File: src/rtl/can_tx_frame.sv
// can_tx_frame: CAN 2.0A base-frame transmitter (11-bit identifier).
// Serialises SOF..IFS on tx with bit stuffing and CRC-15. Each bit lasts BIT_DIV clocks.
// Optional build macro CAN_TX_ACK_CHECK_EN: samples rx in the ACK slot and flags
// ack_err when nobody drove the bus dominant. Without it, ack_err is tied low and rx is ignored.
module can_tx_frame #(
   parameter int BIT_DIV  = 4,
   parameter int IFS_BITS = 3
) (
   input  logic        clk,
   input  logic        rst_n,
   input  logic        start,
   input  logic [10:0] id,
   input  logic        rtr,
   input  logic [3:0]  dlc,
   input  logic [63:0] data,
   input  logic        rx,
   output logic        tx,
   output logic        busy,
   output logic        done,
   output logic        ack_err,
   output logic [14:0] crc_out
);

   localparam int              DIV_W    = (BIT_DIV > 1) ? $clog2(BIT_DIV) : 1;
   localparam logic [DIV_W-1:0] DIV_LAST = DIV_W'(BIT_DIV - 1);
   localparam logic [DIV_W-1:0] DIV_MID  = DIV_W'(BIT_DIV / 2);
   localparam logic [6:0]       IFS_LAST = 7'(IFS_BITS - 1);
   localparam logic [14:0]      CRC_POLY = 15'h4599;

   typedef enum logic [3:0] {
      ST_IDLE,
      ST_SOF,
      ST_ARB,
      ST_CTRL,
      ST_DATA,
      ST_CRC,
      ST_CRC_DEL,
      ST_ACK,
      ST_ACK_DEL,
      ST_EOF,
      ST_IFS
   } state_t;

   state_t state;
   state_t state_nxt;

   // Frame fields captured when a start is accepted
   logic [10:0] id_l;
   logic        rtr_l;
   logic [3:0]  dlc_l;
   logic [63:0] data_l;

   // Bit timing and field position
   logic [DIV_W-1:0] div_cnt;
   logic [6:0]       bit_cnt;
   logic [6:0]       bit_cnt_nxt;
   logic [2:0]       run_cnt;
   logic [14:0]      crc;

   logic        accept;
   logic        bit_end;
   logic        in_stuff_zone;
   logic        stuff_now;
   logic        advance;
   logic        field_last;
   logic [6:0]  field_max;
   logic [3:0]  byte_cnt;
   logic [6:0]  data_bits;
   logic        next_bit;

   logic [11:0] arb_vec;
   logic [5:0]  ctrl_vec;
   logic [3:0]  arb_idx;
   logic [2:0]  ctrl_idx;
   logic [5:0]  data_idx;
   logic [3:0]  crc_idx;

   // One CRC-15 shift step for a single message bit
   function automatic logic [14:0] crc_step(input logic [14:0] c, input logic b);
      logic fb;
      fb = b ^ c[14];
      crc_step = {c[13:0], 1'b0} ^ (fb ? CRC_POLY : 15'h0000);
   endfunction

   assign accept   = (state == ST_IDLE) && start;
   assign bit_end  = (state != ST_IDLE) && (div_cnt == DIV_LAST);
   assign byte_cnt = rtr_l ? 4'd0 : ((dlc_l > 4'd8) ? 4'd8 : dlc_l);
   assign data_bits = {byte_cnt, 3'b000};
   assign arb_vec  = {id_l, rtr_l};
   assign ctrl_vec = {2'b00, dlc_l};

   // state/bit_cnt name the last field bit put on the wire; a stuff bit leaves them
   // unchanged, so a run of 5 ending on the final CRC bit still gets its stuff bit
   // before CRC_DEL.
   assign in_stuff_zone = (state == ST_SOF) || (state == ST_ARB) || (state == ST_CTRL) ||
                          (state == ST_DATA) || (state == ST_CRC);
   assign stuff_now  = bit_end && in_stuff_zone && (run_cnt == 3'd5);
   assign advance    = bit_end && !stuff_now;
   assign field_last = (bit_cnt == field_max);

   // Index of the last bit in the current field
   always_comb begin
      field_max = '0;
      case (state)
         ST_SOF:     field_max = 7'd0;
         ST_ARB:     field_max = 7'd11;
         ST_CTRL:    field_max = 7'd5;
         ST_DATA:    field_max = data_bits - 7'd1;
         ST_CRC:     field_max = 7'd14;
         ST_CRC_DEL: field_max = 7'd0;
         ST_ACK:     field_max = 7'd0;
         ST_ACK_DEL: field_max = 7'd0;
         ST_EOF:     field_max = 7'd6;
         ST_IFS:     field_max = IFS_LAST;
         default:    field_max = 7'd0;
      endcase
   end

   // State register
   always_ff @(posedge clk or negedge rst_n) begin
      if (!rst_n) begin
         state <= ST_IDLE;
      end else begin
         state <= state_nxt;
      end
   end

   // Next state and next field position: step on every non-stuff bit boundary
   always_comb begin
      state_nxt   = state;
      bit_cnt_nxt = bit_cnt;
      if (accept) begin
         state_nxt   = ST_SOF;
         bit_cnt_nxt = '0;
      end else if (advance) begin
         if (field_last) begin
            bit_cnt_nxt = '0;
            case (state)
               ST_SOF:     state_nxt = ST_ARB;
               ST_ARB:     state_nxt = ST_CTRL;
               ST_CTRL:    state_nxt = (byte_cnt == 4'd0) ? ST_CRC : ST_DATA;
               ST_DATA:    state_nxt = ST_CRC;
               ST_CRC:     state_nxt = ST_CRC_DEL;
               ST_CRC_DEL: state_nxt = ST_ACK;
               ST_ACK:     state_nxt = ST_ACK_DEL;
               ST_ACK_DEL: state_nxt = ST_EOF;
               ST_EOF:     state_nxt = ST_IFS;
               ST_IFS:     state_nxt = ST_IDLE;
               default:    state_nxt = ST_IDLE;
            endcase
         end else begin
            bit_cnt_nxt = bit_cnt + 7'd1;
         end
      end
   end

   // Outputs: status flags and the value of the next field bit
   always_comb begin
      busy     = (state != ST_IDLE);
      done     = (state == ST_IFS) && advance && field_last;
      arb_idx  = 4'd11 - bit_cnt_nxt[3:0];
      ctrl_idx = 3'd5 - bit_cnt_nxt[2:0];
      data_idx = 6'd63 - bit_cnt_nxt[5:0];
      crc_idx  = 4'd14 - bit_cnt_nxt[3:0];
      next_bit = 1'b1;
      case (state_nxt)
         ST_SOF:  next_bit = 1'b0;
         ST_ARB:  next_bit = arb_vec[arb_idx];
         ST_CTRL: next_bit = ctrl_vec[ctrl_idx];
         ST_DATA: next_bit = data_l[data_idx];
         ST_CRC:  next_bit = crc[crc_idx];
         default: next_bit = 1'b1;
      endcase
   end

   // Capture the frame fields when a start is accepted; held for the whole frame
   always_ff @(posedge clk or negedge rst_n) begin
      if (!rst_n) begin
         id_l   <= '0;
         rtr_l  <= 1'b0;
         dlc_l  <= '0;
         data_l <= '0;
      end else if (accept) begin
         id_l   <= id;
         rtr_l  <= rtr;
         dlc_l  <= dlc;
         data_l <= data;
      end
   end

   // Bit timing, tx shifting, stuffing run length and CRC accumulation
   always_ff @(posedge clk or negedge rst_n) begin
      if (!rst_n) begin
         div_cnt <= '0;
         bit_cnt <= '0;
         run_cnt <= '0;
         crc     <= '0;
         crc_out <= '0;
         tx      <= 1'b1;
      end else if (accept) begin
         div_cnt <= '0;
         bit_cnt <= '0;
         run_cnt <= 3'd1;
         crc     <= '0;
         tx      <= 1'b0;
      end else if (state != ST_IDLE) begin
         if (bit_end) begin
            div_cnt <= '0;
            bit_cnt <= bit_cnt_nxt;
            if (stuff_now) begin
               tx      <= ~tx;
               run_cnt <= 3'd1;
            end else begin
               tx <= next_bit;
               if (next_bit == tx) begin
                  run_cnt <= (run_cnt == 3'd5) ? 3'd5 : run_cnt + 3'd1;
               end else begin
                  run_cnt <= 3'd1;
               end
               // SOF is always 0 and contributes nothing from a zero seed
               if ((state_nxt == ST_ARB) || (state_nxt == ST_CTRL) || (state_nxt == ST_DATA)) begin
                  crc <= crc_step(crc, next_bit);
               end
               if ((state_nxt == ST_CRC) && (state != ST_CRC)) begin
                  crc_out <= crc;
               end
            end
         end else begin
            div_cnt <= div_cnt + DIV_W'(1);
         end
      end
   end

`ifdef CAN_TX_ACK_CHECK_EN
   // Sample the bus mid ACK bit; recessive means no receiver acknowledged
   always_ff @(posedge clk or negedge rst_n) begin
      if (!rst_n) begin
         ack_err <= 1'b0;
      end else if (accept) begin
         ack_err <= 1'b0;
      end else if ((state == ST_ACK) && (div_cnt == DIV_MID) && rx) begin
         ack_err <= 1'b1;
      end
   end
`else
   logic unused_rx;
   assign unused_rx = rx;
   assign ack_err   = 1'b0;
`endif

endmodule

File: config.mk
export PLATFORM = ihp-sg13g2
export DESIGN_NAME = can_tx_frame
export DESIGN_NICKNAME = d
export VERILOG_FILES = /design/src/rtl/can_tx_frame.sv
export SDC_FILE = /design/constraint.sdc
export NUM_CORES = 1
export LEC_CHECK = 0
export ABC_CLOCK_PERIOD_IN_PS = 6690
export BUFFER_PORTS_ARGS = -buffer_cell sg13g2_buf_2
export CORE_MARGIN = 25
export CORE_UTILIZATION = 35
export CTS_BUF_LIST = sg13g2_buf_2 sg13g2_buf_4 sg13g2_buf_8
export DETAILED_ROUTE_END_ITERATION = 10
export GPL_ROUTABILITY_DRIVEN = 0
export HOLD_SLACK_MARGIN = 0.02
export SETUP_SLACK_MARGIN = 0.4
export SLEW_MARGIN = 20
export SYNTH_ARGS = -nofsm -noshare
export SYNTH_HDL_FRONTEND = slang
export SYNTH_SLANG_ARGS = --single-unit
File: constraint.sdc
create_clock -name clk -period 6.69 [get_ports clk]
set_clock_uncertainty 0.2 [all_clocks]
set_input_delay 1.338 -clock clk [delete_from_list [all_inputs] [get_ports clk]]
set_output_delay 1.338 -clock clk [all_outputs]
set_load 0.05 [all_outputs]
After elaboration in Yosys (flattened, before gate mapping):

Cells that the tools add are included.

* bits in registers: 127
* input bits: 84
* output and inout port bits: 19
* logic and storage cells: 119

* $add $sub $neg: 8
* $lt $le $gt $ge: 5
* eq/ne operators: 21
* muxes and demuxes: 42
* bitwise operators: 5
* reductions and logical operators: 26

Operators with widths (count)
* $mux 15: 6
* $mux 7: 6
* $pmux 7 s6: 1
* $pmux 4 s9: 1
* $eq 4x3->1 const B: 6
* $mux 4: 5
* $mux 3: 6
* $eq 4x2->1 const B: 4
* $xor 15x15->15: 1
* $eq 4x4->1 const B: 3
* $lt 4x5->1 const B: 2
* $mux 1: 9
* $bmux 1 s4: 2
* $eq 4x1->1 const B: 2
* $logic_and 1x1->1: 8
* $logic_not 4->1: 2
* $reduce_bool 2->1: 4
* $sub 4x4->4 const A: 2
* $add 7x1->7 const B: 1
* $eq 7x7->1: 1
* $lt 6x7->1 const B: 1
* $sub 7x1->7 const B: 1
* $bmux 1 s6: 1
* $logic_or 1x1->1: 6
* other kinds (22): 26

Longest topological paths before layout:

Gate-level depths: netlist (run 1).

* depth in word-level cells: 23
* mapped depth: 21
* depth with buffers taken out: 15

Worst setup path before layout (run 1):

OpenSTA, ideal clock, no wires.

* path kind: input to register
* start: in start
* end: reg crc[14]
* setup time: 0.118 ns
* arrival: 3.002 ns
* setup slack: 3.370 ns
* cell stages on the path: 15
* path buffers: 3
* path through: nand3_1 > buf_1 > nand2_1 > mux2_1 > buf_1 > nand2b_2 > inv_2 > and4_1 > a221oi_1 > and3_1 > a221oi_1 > nor4_2 > buf_8 > mux2_1 > mux2_1

* word-level cells in the longest chain between the ends: 14
* elaborated cells on any way between the ends: 36
* classes of those cells: 4 x add/sub; 6 x eq/ne; 17 x mux; 2 x bitwise; 7 x reduce/logical

Ends and longest elaborated chain
* start, declared: line 11 `input logic start,`
* $logic_and 1x1->1 (*): line 85 `assign accept = (state == ST_IDLE) && start;`
* $mux 7: line 132 `if (accept) begin`
* $sub 6x6->6 (tied with other cells): line 163 `data_idx = 6'd63 - bit_cnt_nxt[5:0];`
* $bmux 1 s6 (tied with other cells): line 170 `ST_DATA: next_bit = data_l[data_idx];`
* $mux 1, on equally long branches
* $pmux 1 s5: line 166 `case (state_nxt)`
* $xor 1x1->1: line 81 `fb = b ^ c[14];`
* $mux 15: line 82 `crc_step = {c[13:0], 1'b0} ^ (fb ? CRC_POLY : 15'h0000);`
* $xor 15x15->15: line 82
* $mux 15: line 221 `if ((state_nxt == ST_ARB) || (state_nxt == ST_CTRL) || (state_nxt == ST_DATA)) begin`
* $mux 15: line 210 `if (stuff_now) begin`
* $mux 15: line 207 `if (bit_end) begin`
* $mux 15: line 206 `end else if (state != ST_IDLE) begin`
* $mux 15: line 200 `end else if (accept) begin`
* end signal, assigned: line 222 `crc <= crc_step(crc, next_bit);`
* end, declared: line 58 `logic [14:0] crc;`

Mark *: on every way between the ends. The rest lies on a longest branch, timed or not. The select of a mux whose other input is x is not followed.
A chain may end at the register's enable or synchronous reset.

Final worst setup path (run 1):

* start: in start
* end: reg crc[10]

Same word-level chain as after synthesis.

==> key figures, run 1 <==
Routing
  • DR pass1 iterations: 5
  • DR iter-0 viols: about 600
  • Post-detailed-route count of antenna-violating nets: 0
  • Routed len/inst: 31.17 µm
  • Via Count: 7909
  • Via/cell ratio: ~7
  • Total Wirelength: 35840 µm
  • DRC: 0

Setup path
  • Critical path type: input port to flop
  • Crit path max fanout: 8
  • CP startpoint kind: input port
  • Crit path DAT: 4.16 ns
  • CP Data Required Time: approximately 6.7 ns
  • Nature of the critical path endpoint: flop

Clock tree
  • Worst-path clk slew: 0.02 ns
  • Post-CTS sizing: 0
  • Post-CTS setup buffer count: 0
  • CTS Buffer Depth: 3
  • CTS Sinks: roughly 130
  • CTS tree: done
  • H-tree depth: 5
  • CTS root buf: buf_8
  • # hold bufs at CTS: 0
  • TritonCTS Buffers: 49
  • Worst skew pair latency: 0.31 ns

Floorplanning
  • Die area: 0.06581 mm²
  • Initial Util: 0.3552
  • Die H: approximately 260 µm
  • Die width: approximately 260 µm
  • I/O Pins: slightly above 100
  • # Taps: 0
  • Number of core rows: between 50 and 60
  • CORE AREA: approximately 0.042 mm²

Finish
  • Area of the multi-input gates: around 0.0076 mm²
  • Most common library cell in the layout ignoring fill and taps: dfrbpq_1
  • Antenna cells: 0
  • Layout area overhead: 13.66%
  • Final nets: between 1000 and 1500
  • Layout Utilization: 0.4037
  • Register Area: between 0.006 and 0.007 mm²
  • Fill count: about 2600
  • Share of layout cells above drive strength 1: 0.1452
  • Most frequent cells in the layout: dfrbpq_1 (127), o21ai_1 (125), buf_1 (116)

Job
  • Max_cap viols: 0

Yosys
  • Cells taking the most area after synthesis: dfrbpq_1 (42%), mux2_1 (10%), o21ai_1 (7.6%)
  • Yosys top cell by area: dfrbpq_1
  • Synthesized flop and latch total: approximately 130
  • Syn_nets: roughly 1100
  • Mean post-synth cell area: about 15 µm²
  • Main synth FF type: dfrbpq_1
  • Yosys warning count: 1
  • Synth Instances: around 980
  • Cell area after synthesis: between 0.01 and 0.015 mm²
  • Top-area cell type share of the netlist area: 0.4167
  • Distinct cells, synth: 39
  • Post-synthesis sequential area ratio: 0.4167

Pwr
  • PwrDens: 241.1 mW/mm²
  • Leak pwr: 1658 nW
  • Max VDD drop: slightly below 0.006 V

Global route
  • Vias in the first global route: roughly 8000
  • Largest net degree at the start of global routing: 17
  • GRT Util Overall: 0.07195
  • Global-route wire length before repair: around 55000 µm
  • Remaining Overflow, GRT: 0
  • Antenna violations before repair: 0

STA
  • F_max: 0.2397 GHz
  • Slew Limit Fails: 0
  • Unrepaired setup endpoints after global routing: false
  • Final period utilization: 0.6236
  • Endpoints failing hold: 0
  • Rel. slew slack: 0.8007
  • Final Critical Period: between 4 and 5 ns
  • Total negative setup slack: 0 ns
  • Max-fanout violation count: 1
  • Final setup vio count: 0
  • Least-Margin Pin Slew: between 0.4 and 0.5 ns

Min path
  • Hold Crit Class: flop to flop

Placement
  • Post-DP HPWL: between 20000 and 30000 µm
  • Buffers on Ports: 100

Status
  • Status: finished with violations
  • Failing checks: fanout limit
==> cell type report <==
cell class,count,area share
multi-input cells,712,0.4465
inverters,44,0.01497
tie cells,1,0.0004277
clock buffers,49,0.06811
repair buffers,216,0.1031
flip-flops and latches,127,0.3666
clock inverters,1,0.0003208
==> registers in the layout (all words and copies together) (netlist names), 2 cells and up <==
name and cells:
crc 15, crc_out 15, div_cnt 2, bit_cnt 7
run_cnt 3, id_l 11, state 4, data_l 64
dlc_l 4
==> Yosys cell counts, types with 28 or more instances <==
master and count:
nand3_1 48, buf_1 52, dfrbpq_1 127, nand2_1 87, mux2_1 85, nor3_1 37
nand4_1 28, inv_1 40, o21ai_1 125, a21oi_1 36, buf_2 29, nor2_1 65
==> where the power goes <==
part	internal [W]	switching (W)
clock	0.000535	0.000260
combinational	0.000626	0.000957
sequential	0.00151	0.000199
total	0.00267	0.00142
==> cell families (layout without fill, tap and decap cells) <==
kind of cell,count (synthesis),after routing,share of synthesized area
other cells,1,1,0.0004861
simple gates,390,390,0.2398
compound gates,226,226,0.1537
mux,85,85,0.1033
flops,127,127,0.4167
xor+xnor,11,11,0.01069
buf+inv,139,310,0.07535
==> layer usage <==
layer	vias to the layer above	routed length, µm	global-route usage	share of wire
Metal3	306	16550	0.1198	0.46
Metal5	-	60	0	0.0017
Metal2	3663	17030	0.1653	0.47
Metal4	9	2212	0.007939	0.062
Metal1	3931	-	-	-
==> critical path, stage by stage <==
cell	delay, ns
buf_2	0.07
nand3_1	0.28
nand2_1	0.10
mux2_1	0.22
a21o_1	0.24
buf_1	0.26
inv_4	0.12
nor2_2	0.13
a221oi_1	0.11
o21ai_1	0.15
a221oi_1	0.14
nor4_2	0.34
buf_1	0.24
buf_1	0.19
nand4_1	0.14
nand4_1	0.08
==> final timing paths <==
kind	from	to	slack [ns]	cells past startpoint
worst max register to register	state[1]$_DFF_PN0_	crc[10]$_DFFE_PN0P_	2.62	19
worst max-delay path	start	crc[10]$_DFFE_PN0P_	2.52	16
max in group asynchronous	rst_n	run_cnt[0]$_DFFE_PN0P_	4.20	5
min in group asynchronous	rst_n	data_l[18]$_DFFE_PN0P_	1.06	1
worst min register to register	crc_out[10]$_DFFE_PN0P_	crc_out[10]$_DFFE_PN0P_	0.08	2
worst min-delay path	crc_out[10]$_DFFE_PN0P_	crc_out[10]$_DFFE_PN0P_	0.08	2
==> stage by stage <==
| stage | power [W] | setup slack [ns] | hold WS (ns) | cells | cell area, µm² |
|---|---|---|---|---|---|
| global route | 0.004325 | 2.290 | 0.09347 | 1150 | 16970 |
| finish | 0.004091 | 2.518 | 0.08297 | 1150 | 16970 |
| global placement | 0.003260 | 2.262 | 0.07574 | 1100 | 15810 |
| detailed placement | 0.003278 | 2.251 | 0.07978 | 1100 | 15810 |
| CTS | 0.004084 | 2.533 | 0.08679 | 1150 | 16970 |
| floorplan | 0.002861 | 3.370 | 0.07190 | 979 | 14930 |
(Power assumes the default switching activity.)
==> run 2, diff against run 1 <==
Settings changed: ABC_CLOCK_PERIOD_IN_PS 6690 to 3500.
Clock period 6.69 ns to 3.5 ns, I/O delays scaled along.
==> run 2 against run 1 <==
The flow still finishes with violations (fanout limit). Final area up 3.7%. Worst hold slack improved by 0.0023 ns. First-iteration DRC count fell by 12%. Core utilization up 1.5 points. Clock-buffer cell count unchanged. Global-route usage up 0.22 points. Final cell count grew 4.5%. Critical endpoint is now crc[8]$_DFFE_PN0P_. Sequential share of layout area shrank 1.3 points. Highest routed layer unchanged. Flip-flop and latch count did not move. Combinational power is 110% higher. Via count up 1.6%.
==> key figures, run 2 (synthesis results as in run 1) <==
Status
  • Status: finished with violations
  • Failing checks: fanout limit

Job
  • Max_cap viols: 0

Global route
  • Remaining Overflow, GRT: 0
  • GRT Util Overall: 0.07414
  • Vias in the first global route: roughly 8000
  • Antenna violations before repair: 0
  • Global-route wire length before repair: ~56000 µm
  • Largest net degree at the start of global routing: 17

Finish
  • Final nets: ~1300
  • Largest regs: data_l: 64 flops, crc: 15 flops, crc_out: 15 flops
  • Most frequent cells in the layout: buf_1 (136), o21ai_1 (125), dfrbpq_1 (123)
  • Fill count: about 2600
  • Share of layout cells above drive strength 1: 0.1830
  • Fin area: between 0.015 and 0.02 mm²
  • Max reg flops: 64
  • Layout area overhead: 17.85%
  • Largest reg by FF count: data_l
  • Most common library cell in the layout ignoring fill and taps: buf_1
  • Antenna cells: 0

Placement
  • Buffers on Ports: 100
  • Post-DP Area: 0.01604 mm²
  • Post-DP HPWL: 28920 µm

Routing
  • Via/cell ratio: about 6.7
  • DRC: 0
  • Routed len/inst: ~31 µm
  • Post-detailed-route count of antenna-violating nets: 0
  • Via Count: about 8000
  • Total Wirelength: between 30000 and 40000 µm
  • DR iter-0 viols: approximately 540
  • DR pass1 iterations: 4

Setup path
  • Critical path type: flop to flop
  • CP Data Required Time: roughly 3.5 ns
  • Crit path max fanout: 8
  • Nature of the critical path endpoint: flop
  • Crit path DAT: roughly 3 ns
  • CP startpoint kind: flop

STA
  • F_max: between 0.3 and 0.4 GHz
  • Rel. slew slack: 0.8224
  • Hold_ws: between 0.08 and 0.09 ns
  • Endpoints failing hold: 0
  • Total negative setup slack: 0 ns
  • Final setup vio count: 0
  • Unrepaired setup endpoints after global routing: false
  • Slew Limit Fails: 0
  • Least-Margin Pin Slew: between 0.4 and 0.5 ns
  • Final period utilization: 0.8570
  • Max-fanout violation count: 1
  • Final Critical Period: between 2 and 3 ns

Clock tree
  • TritonCTS Buffers: slightly below 50
  • CTS Sinks: ~130
  • H-tree depth: 5
  • # hold bufs at CTS: 0
  • CTS root buf: buf_8
  • CTS Buffer Depth: 3
  • Worst skew pair latency: ~0.31 ns
  • Worst-path clk slew: about 0.020 ns
  • CTS tree: done

Floorplanning
  • # Taps: 0
  • Initial Util: 0.3552
  • Die width: 256.5 µm
  • CORE AREA: around 0.042 mm²
  • Number of core rows: 54
  • Die H: roughly 260 µm
  • Die area: approximately 0.066 mm²
  • I/O Pins: approximately 100

Pwr
  • Max VDD drop: a little under 0.009 V
  • Leak pwr: 1619 nW
  • PwrDens: between 400 and 500 mW/mm²

Min path
  • Hold Crit Class: flop to flop
## run 2: stage by stage
step,std cells,setup WS [ns],total power [W],util
after floorplan,979,0.8179,0.005468,-
after global placement,1124,0.2926,0.006360,0.3816
after detailed placement,1124,0.2840,0.006409,0.3816
after CTS,1182,0.4007,0.007978,0.4122
after global routing,1202,0.3951,0.008526,0.4186
final,1202,0.5005,0.008093,0.4186
## run 2: area by class of cell
class / instances / area (µm²) / share of cell area
Clock buffer: 49 / 1156 / 0.06568
Clock inverter: 1 / 5.443 / 0.0003093
Inverter: 44 / 263.1 / 0.01495
Multi-Input combinational cell: 712 / 7673 / 0.4361
Sequential cell: 127 / 6229 / 0.3540
Tie cell: 1 / 7.258 / 0.0004125
Timing Repair Buffer: 268 / 2263 / 0.1286
## run 2: path summary, 6_finish.rpt
path,start,endpoint,slack (ns),cells past startpoint
setup / recovery,state[2]$_DFF_PN0_,crc[8]$_DFFE_PN0P_,0.50,19
hold / removal,crc_out[4]$_DFFE_PN0P_,crc_out[4]$_DFFE_PN0P_,0.09,2
setup reg to reg,state[2]$_DFF_PN0_,crc[8]$_DFFE_PN0P_,0.50,19
hold reg to reg,crc_out[4]$_DFFE_PN0P_,crc_out[4]$_DFFE_PN0P_,0.09,2
max in group asynchronous,rst_n,bit_cnt[5]$_DFFE_PN0P_,1.90,4
min in group asynchronous,rst_n,data_l[21]$_DFFE_PN0P_,0.45,1
## run 2: critical path: stages, from the launching register on
cell and delay [ns]:
dfrbpq_2 0.22, buf_2 0.12, nand2b_1 0.09, mux2_1 0.16
a221oi_1 0.21, nand3_1 0.11, buf_2 0.11, and4_2 0.13
buf_8 0.09, buf_1 0.07, nor2_1 0.12, mux2_1 0.19
a21o_1 0.14, a221oi_1 0.14, a221oi_1 0.15, nor4_2 0.20
buf_8 0.13, buf_4 0.11, nand4_1 0.13, nand4_1 0.08
## run 2: metal layers
| metal | global-route usage | up-vias | routed length (µm) |
|---|---|---|---|
| Metal1 | - | 4023 | - |
| Metal2 | 0.1755 | 3729 | 18380 |
| Metal3 | 0.1240 | 276 | 17060 |
| Metal4 | 0.001455 | 11 | 1827 |
| Metal5 | 0.0006858 | - | 132 |
## run 2: repair_timing
| item | 4_1_cts | 5_1_grt |
|---|---|---|
| pin swaps | 6 | 18 |
| endpoints found under the setup margin | 10 | 18 |
| gates resized for setup | 12 | 23 |
| setup buffers | 8 | 20 |
## run 2: where the power goes
group	internal [W]	switching (W)	total [W]
Clock	0.00102	0.000486	0.00151
Combinational	0.00137	0.00191	0.00329
Sequential	0.00289	0.000400	0.00330
Total	0.00529	0.00280	0.00809
==> run 3, diff against run 2 <==
Settings changed: ABC_AREA set to 1, CORE_MARGIN 25 to not set.
==> run 3 against run 2 <==
Via count fell by 30%. Flip-flop and latch count did not move. Die area is 24% lower. Area after synthesis decreased by 17%. Fmax rose by 4.0%. Wire length decreased by 35%. Final area fell by 17%. Setup slack gained 0.12 ns. The run still ends with fanout limit unresolved.
==> key figures, run 3 <==
Yosys
  • Post-synthesis sequential area ratio: 0.5021
  • Top cells by count, synth: nand2_1 (210), dfrbpq_1 (127), nand3_1 (67), mux2_1 (66), inv_1 (61)
  • Mean post-synth cell area: 15.69 µm²
  • Syn_nets: just under 900
  • Distinct cells, synth: 28
  • Yosys warning count: 1
  • Count leader, synth: nand2_1
  • Synth Instances: around 800
  • Cells taking the most area after synthesis: dfrbpq_1 (50%), nand2_1 (12%), mux2_1 (9.7%)
  • Yosys top cell by area: dfrbpq_1
  • Main synth FF type: dfrbpq_1
  • Top-area cell type share of the netlist area: 0.5021
  • Cell area after synthesis: ~0.012 mm²
  • Synthesized flop and latch total: roughly 130

STA
  • Final Critical Period: 2.884 ns
  • Least-Margin Pin Slew: ~0.27 ns
  • Unrepaired setup endpoints after global routing: false
  • F_max: around 0.35 GHz
  • Max-fanout violation count: 1
  • Endpoints failing hold: 0
  • Slew Limit Fails: 0
  • Rel. slew slack: 0.8916
  • Final period utilization: 0.8241
  • Final setup vio count: 0
  • Total negative setup slack: 0 ns

Pwr
  • Clock network fraction of total power: 0.209
  • Logic pwr share: 0.356
  • PwrDens: around 490 mW/mm²
  • Part of the power in registers: 0.435
  • Leak pwr: ~1300 nW
  • Pint: 0.004955 W
  • Max VDD drop: around 0.011 V
  • Sw power: between 0.002 and 0.0025 W
  • Sw Ratio: 0.3115

Min path
  • Hold Crit Class: flop to flop
  • Hold path cells: 2

Clock tree
  • CTS Sinks: between 100 and 150
  • CTS root buf: buf_8
  • CTS Buffer Depth: 3
  • H-tree depth: 5
  • Worst skew pair latency: about 0.30 ns
  • Worst-path clk slew: 0.03 ns
  • CTS tree: done
  • TritonCTS Buffers: 49
  • # hold bufs at CTS: 0

Placement
  • Post-DP HPWL: ~19000 µm
  • Buffers on Ports: 100

Routing
  • Via/cell ratio: about 5.7
  • Via Count: 5602
  • DR iter-0 viols: 232
  • Routed len/inst: ~25 µm
  • DRC: 0
  • Total Wirelength: between 20000 and 25000 µm
  • Post-detailed-route count of antenna-violating nets: 0
  • DR pass1 iterations: 4

Global route
  • Largest net degree at the start of global routing: 17
  • Antenna violations before repair: 0
  • Remaining Overflow, GRT: 0
  • Vias in the first global route: between 5000 and 6000
  • GRT Util Overall: 0.06621
  • Global-route wire length before repair: between 30000 and 40000 µm

Status
  • Failing checks: fanout limit
  • Status: finished with violations

Setup path
  • CP Data Required Time: ~3.5 ns
  • Critical-path top delay cell: dfrbpq_1
  • Crit path max fanout: 8
  • Critical path type: flop to flop
  • Critical path's largest stage delay: around 0.24 ns
  • CP dominant cell by count: nand2_1
  • Nature of the critical path endpoint: flop
  • CP startpoint kind: flop
  • Worst R2R Path Depth: 28
  • Crit path DAT: about 2.9 ns

Floorplanning
  • Die width: 223.2 µm
  • Initial Util: 0.3565
  • Die H: 223.2 µm
  • CORE AREA: 0.03476 mm²
  • Die area: roughly 0.050 mm²
  • # Taps: 0
  • I/O Pins: a little over 100
  • Number of core rows: 49

Finish
  • Layout area overhead: 18.33%
  • Fill count: between 2000 and 2500
  • Max reg flops: 64
  • Largest reg by FF count: data_l
  • Largest regs: data_l: 64 flops, crc: 15 flops, crc_out: 15 flops
  • Share of layout cells above drive strength 1: 0.2049
  • Most common library cell in the layout ignoring fill and taps: nand2_1
  • Most frequent cells in the layout: nand2_1 (206), dfrbpq_1 (127), buf_2 (105)
  • Antenna cells: 0
  • Layout Utilization: 0.4218
  • Final nets: 1066

Job
  • Max_cap viols: 0
## run 3: changes by cell type in the layout (fill, tap and decap cells not counted), moves of 21 or more
cell and change:
nand2_1 +121, buf_1 -69, o21ai_1 -68, nand4_1 -26, a221oi_1 -24, nor3_1 -23, a21oi_1 -22, inv_1 +22
a21o_1 -21
## run 3: worst paths after layout
check                                        from                     end  slack (ns)
setup / recovery               state[2]$_DFF_PN0_     crc[10]$_DFFE_PN0P_        0.62
hold / removal             crc_out[2]$_DFFE_PN0P_  crc_out[2]$_DFFE_PN0P_        0.08
setup reg to reg               state[2]$_DFF_PN0_     crc[10]$_DFFE_PN0P_        0.62
hold reg to reg            crc_out[2]$_DFFE_PN0P_  crc_out[2]$_DFFE_PN0P_        0.08
max in group asynchronous                   rst_n  crc_out[5]$_DFFE_PN0P_        1.77
min in group asynchronous                   rst_n  data_l[42]$_DFFE_PN0P_        0.43
## run 3: cell type report
cell class	count	area, µm²	share of cell area
sequential	127	6222	0.4243
multi-input combinational	558	5351	0.3649
timing repair buffer	177	1530	0.1043
clock buffer	49	1156	0.07882
inverter	68	393.7	0.02685
tie	1	7.258	0.0004949
clock inverter	1	5.443	0.0003712
## run 3: power groups by stage
stage	Clock [W]	Combinational, W	Sequential [W]
final	0.00150	0.00257	0.00313
after global routing	0.00159	0.00287	0.00319
after CTS	0.00152	0.00247	0.00314
after detailed placement	0	0.00243	0.00315
after global placement	0	0.00241	0.00315
after floorplan	0	0.00189	0.00314
## run 3: layer usage
layer	GRT usage	wire length, µm
Metal2	0.1576	12440
Metal4	0	569
Metal5	0	0
Metal3	0.1115	11270
## run 3: through the flow
step / area, µm² / setup slack (ns) / std cells / total power (W) / hold slack, ns
after floorplan: 12390 / 1.015 / 790 / 0.005028 / 0.07735
final: 14660 / 0.6156 / 981 / 0.007199 / 0.08445
after CTS: 14490 / 0.4118 / 966 / 0.007127 / 0.09059
after global routing: 14660 / 0.4045 / 981 / 0.007646 / 0.09817
after global placement: 13290 / 0.3165 / 912 / 0.005553 / 0.08087
after detailed placement: 13290 / 0.2780 / 912 / 0.005585 / 0.08222
## run 3: critical path, delay by kind of cell, from the launching register on
kind / cells / cell delay, ns
xor+xnor: 1 / 0.10
buf+inv: 5 / 0.50
flops: 1 / 0.24
simple gates: 22 / 1.73
## run 3: what timing repair did
item	CTS	global route
endpoints found under the setup margin	7	11
pin swaps	0	3
resized for setup	1	7
setup buffers	4	15
## run 3: kinds of logic after synthesis
logic type             after synthesis  synth area share
AND/OR/NAND/NOR                    397            0.2570
AO/OA/AOI/OAI                       85           0.06512
buffers and inverters              104           0.06691
XOR/XNOR                            10           0.01171
flip-flops                         127            0.5021
other                                1         0.0005857
multiplexers                        66           0.09664
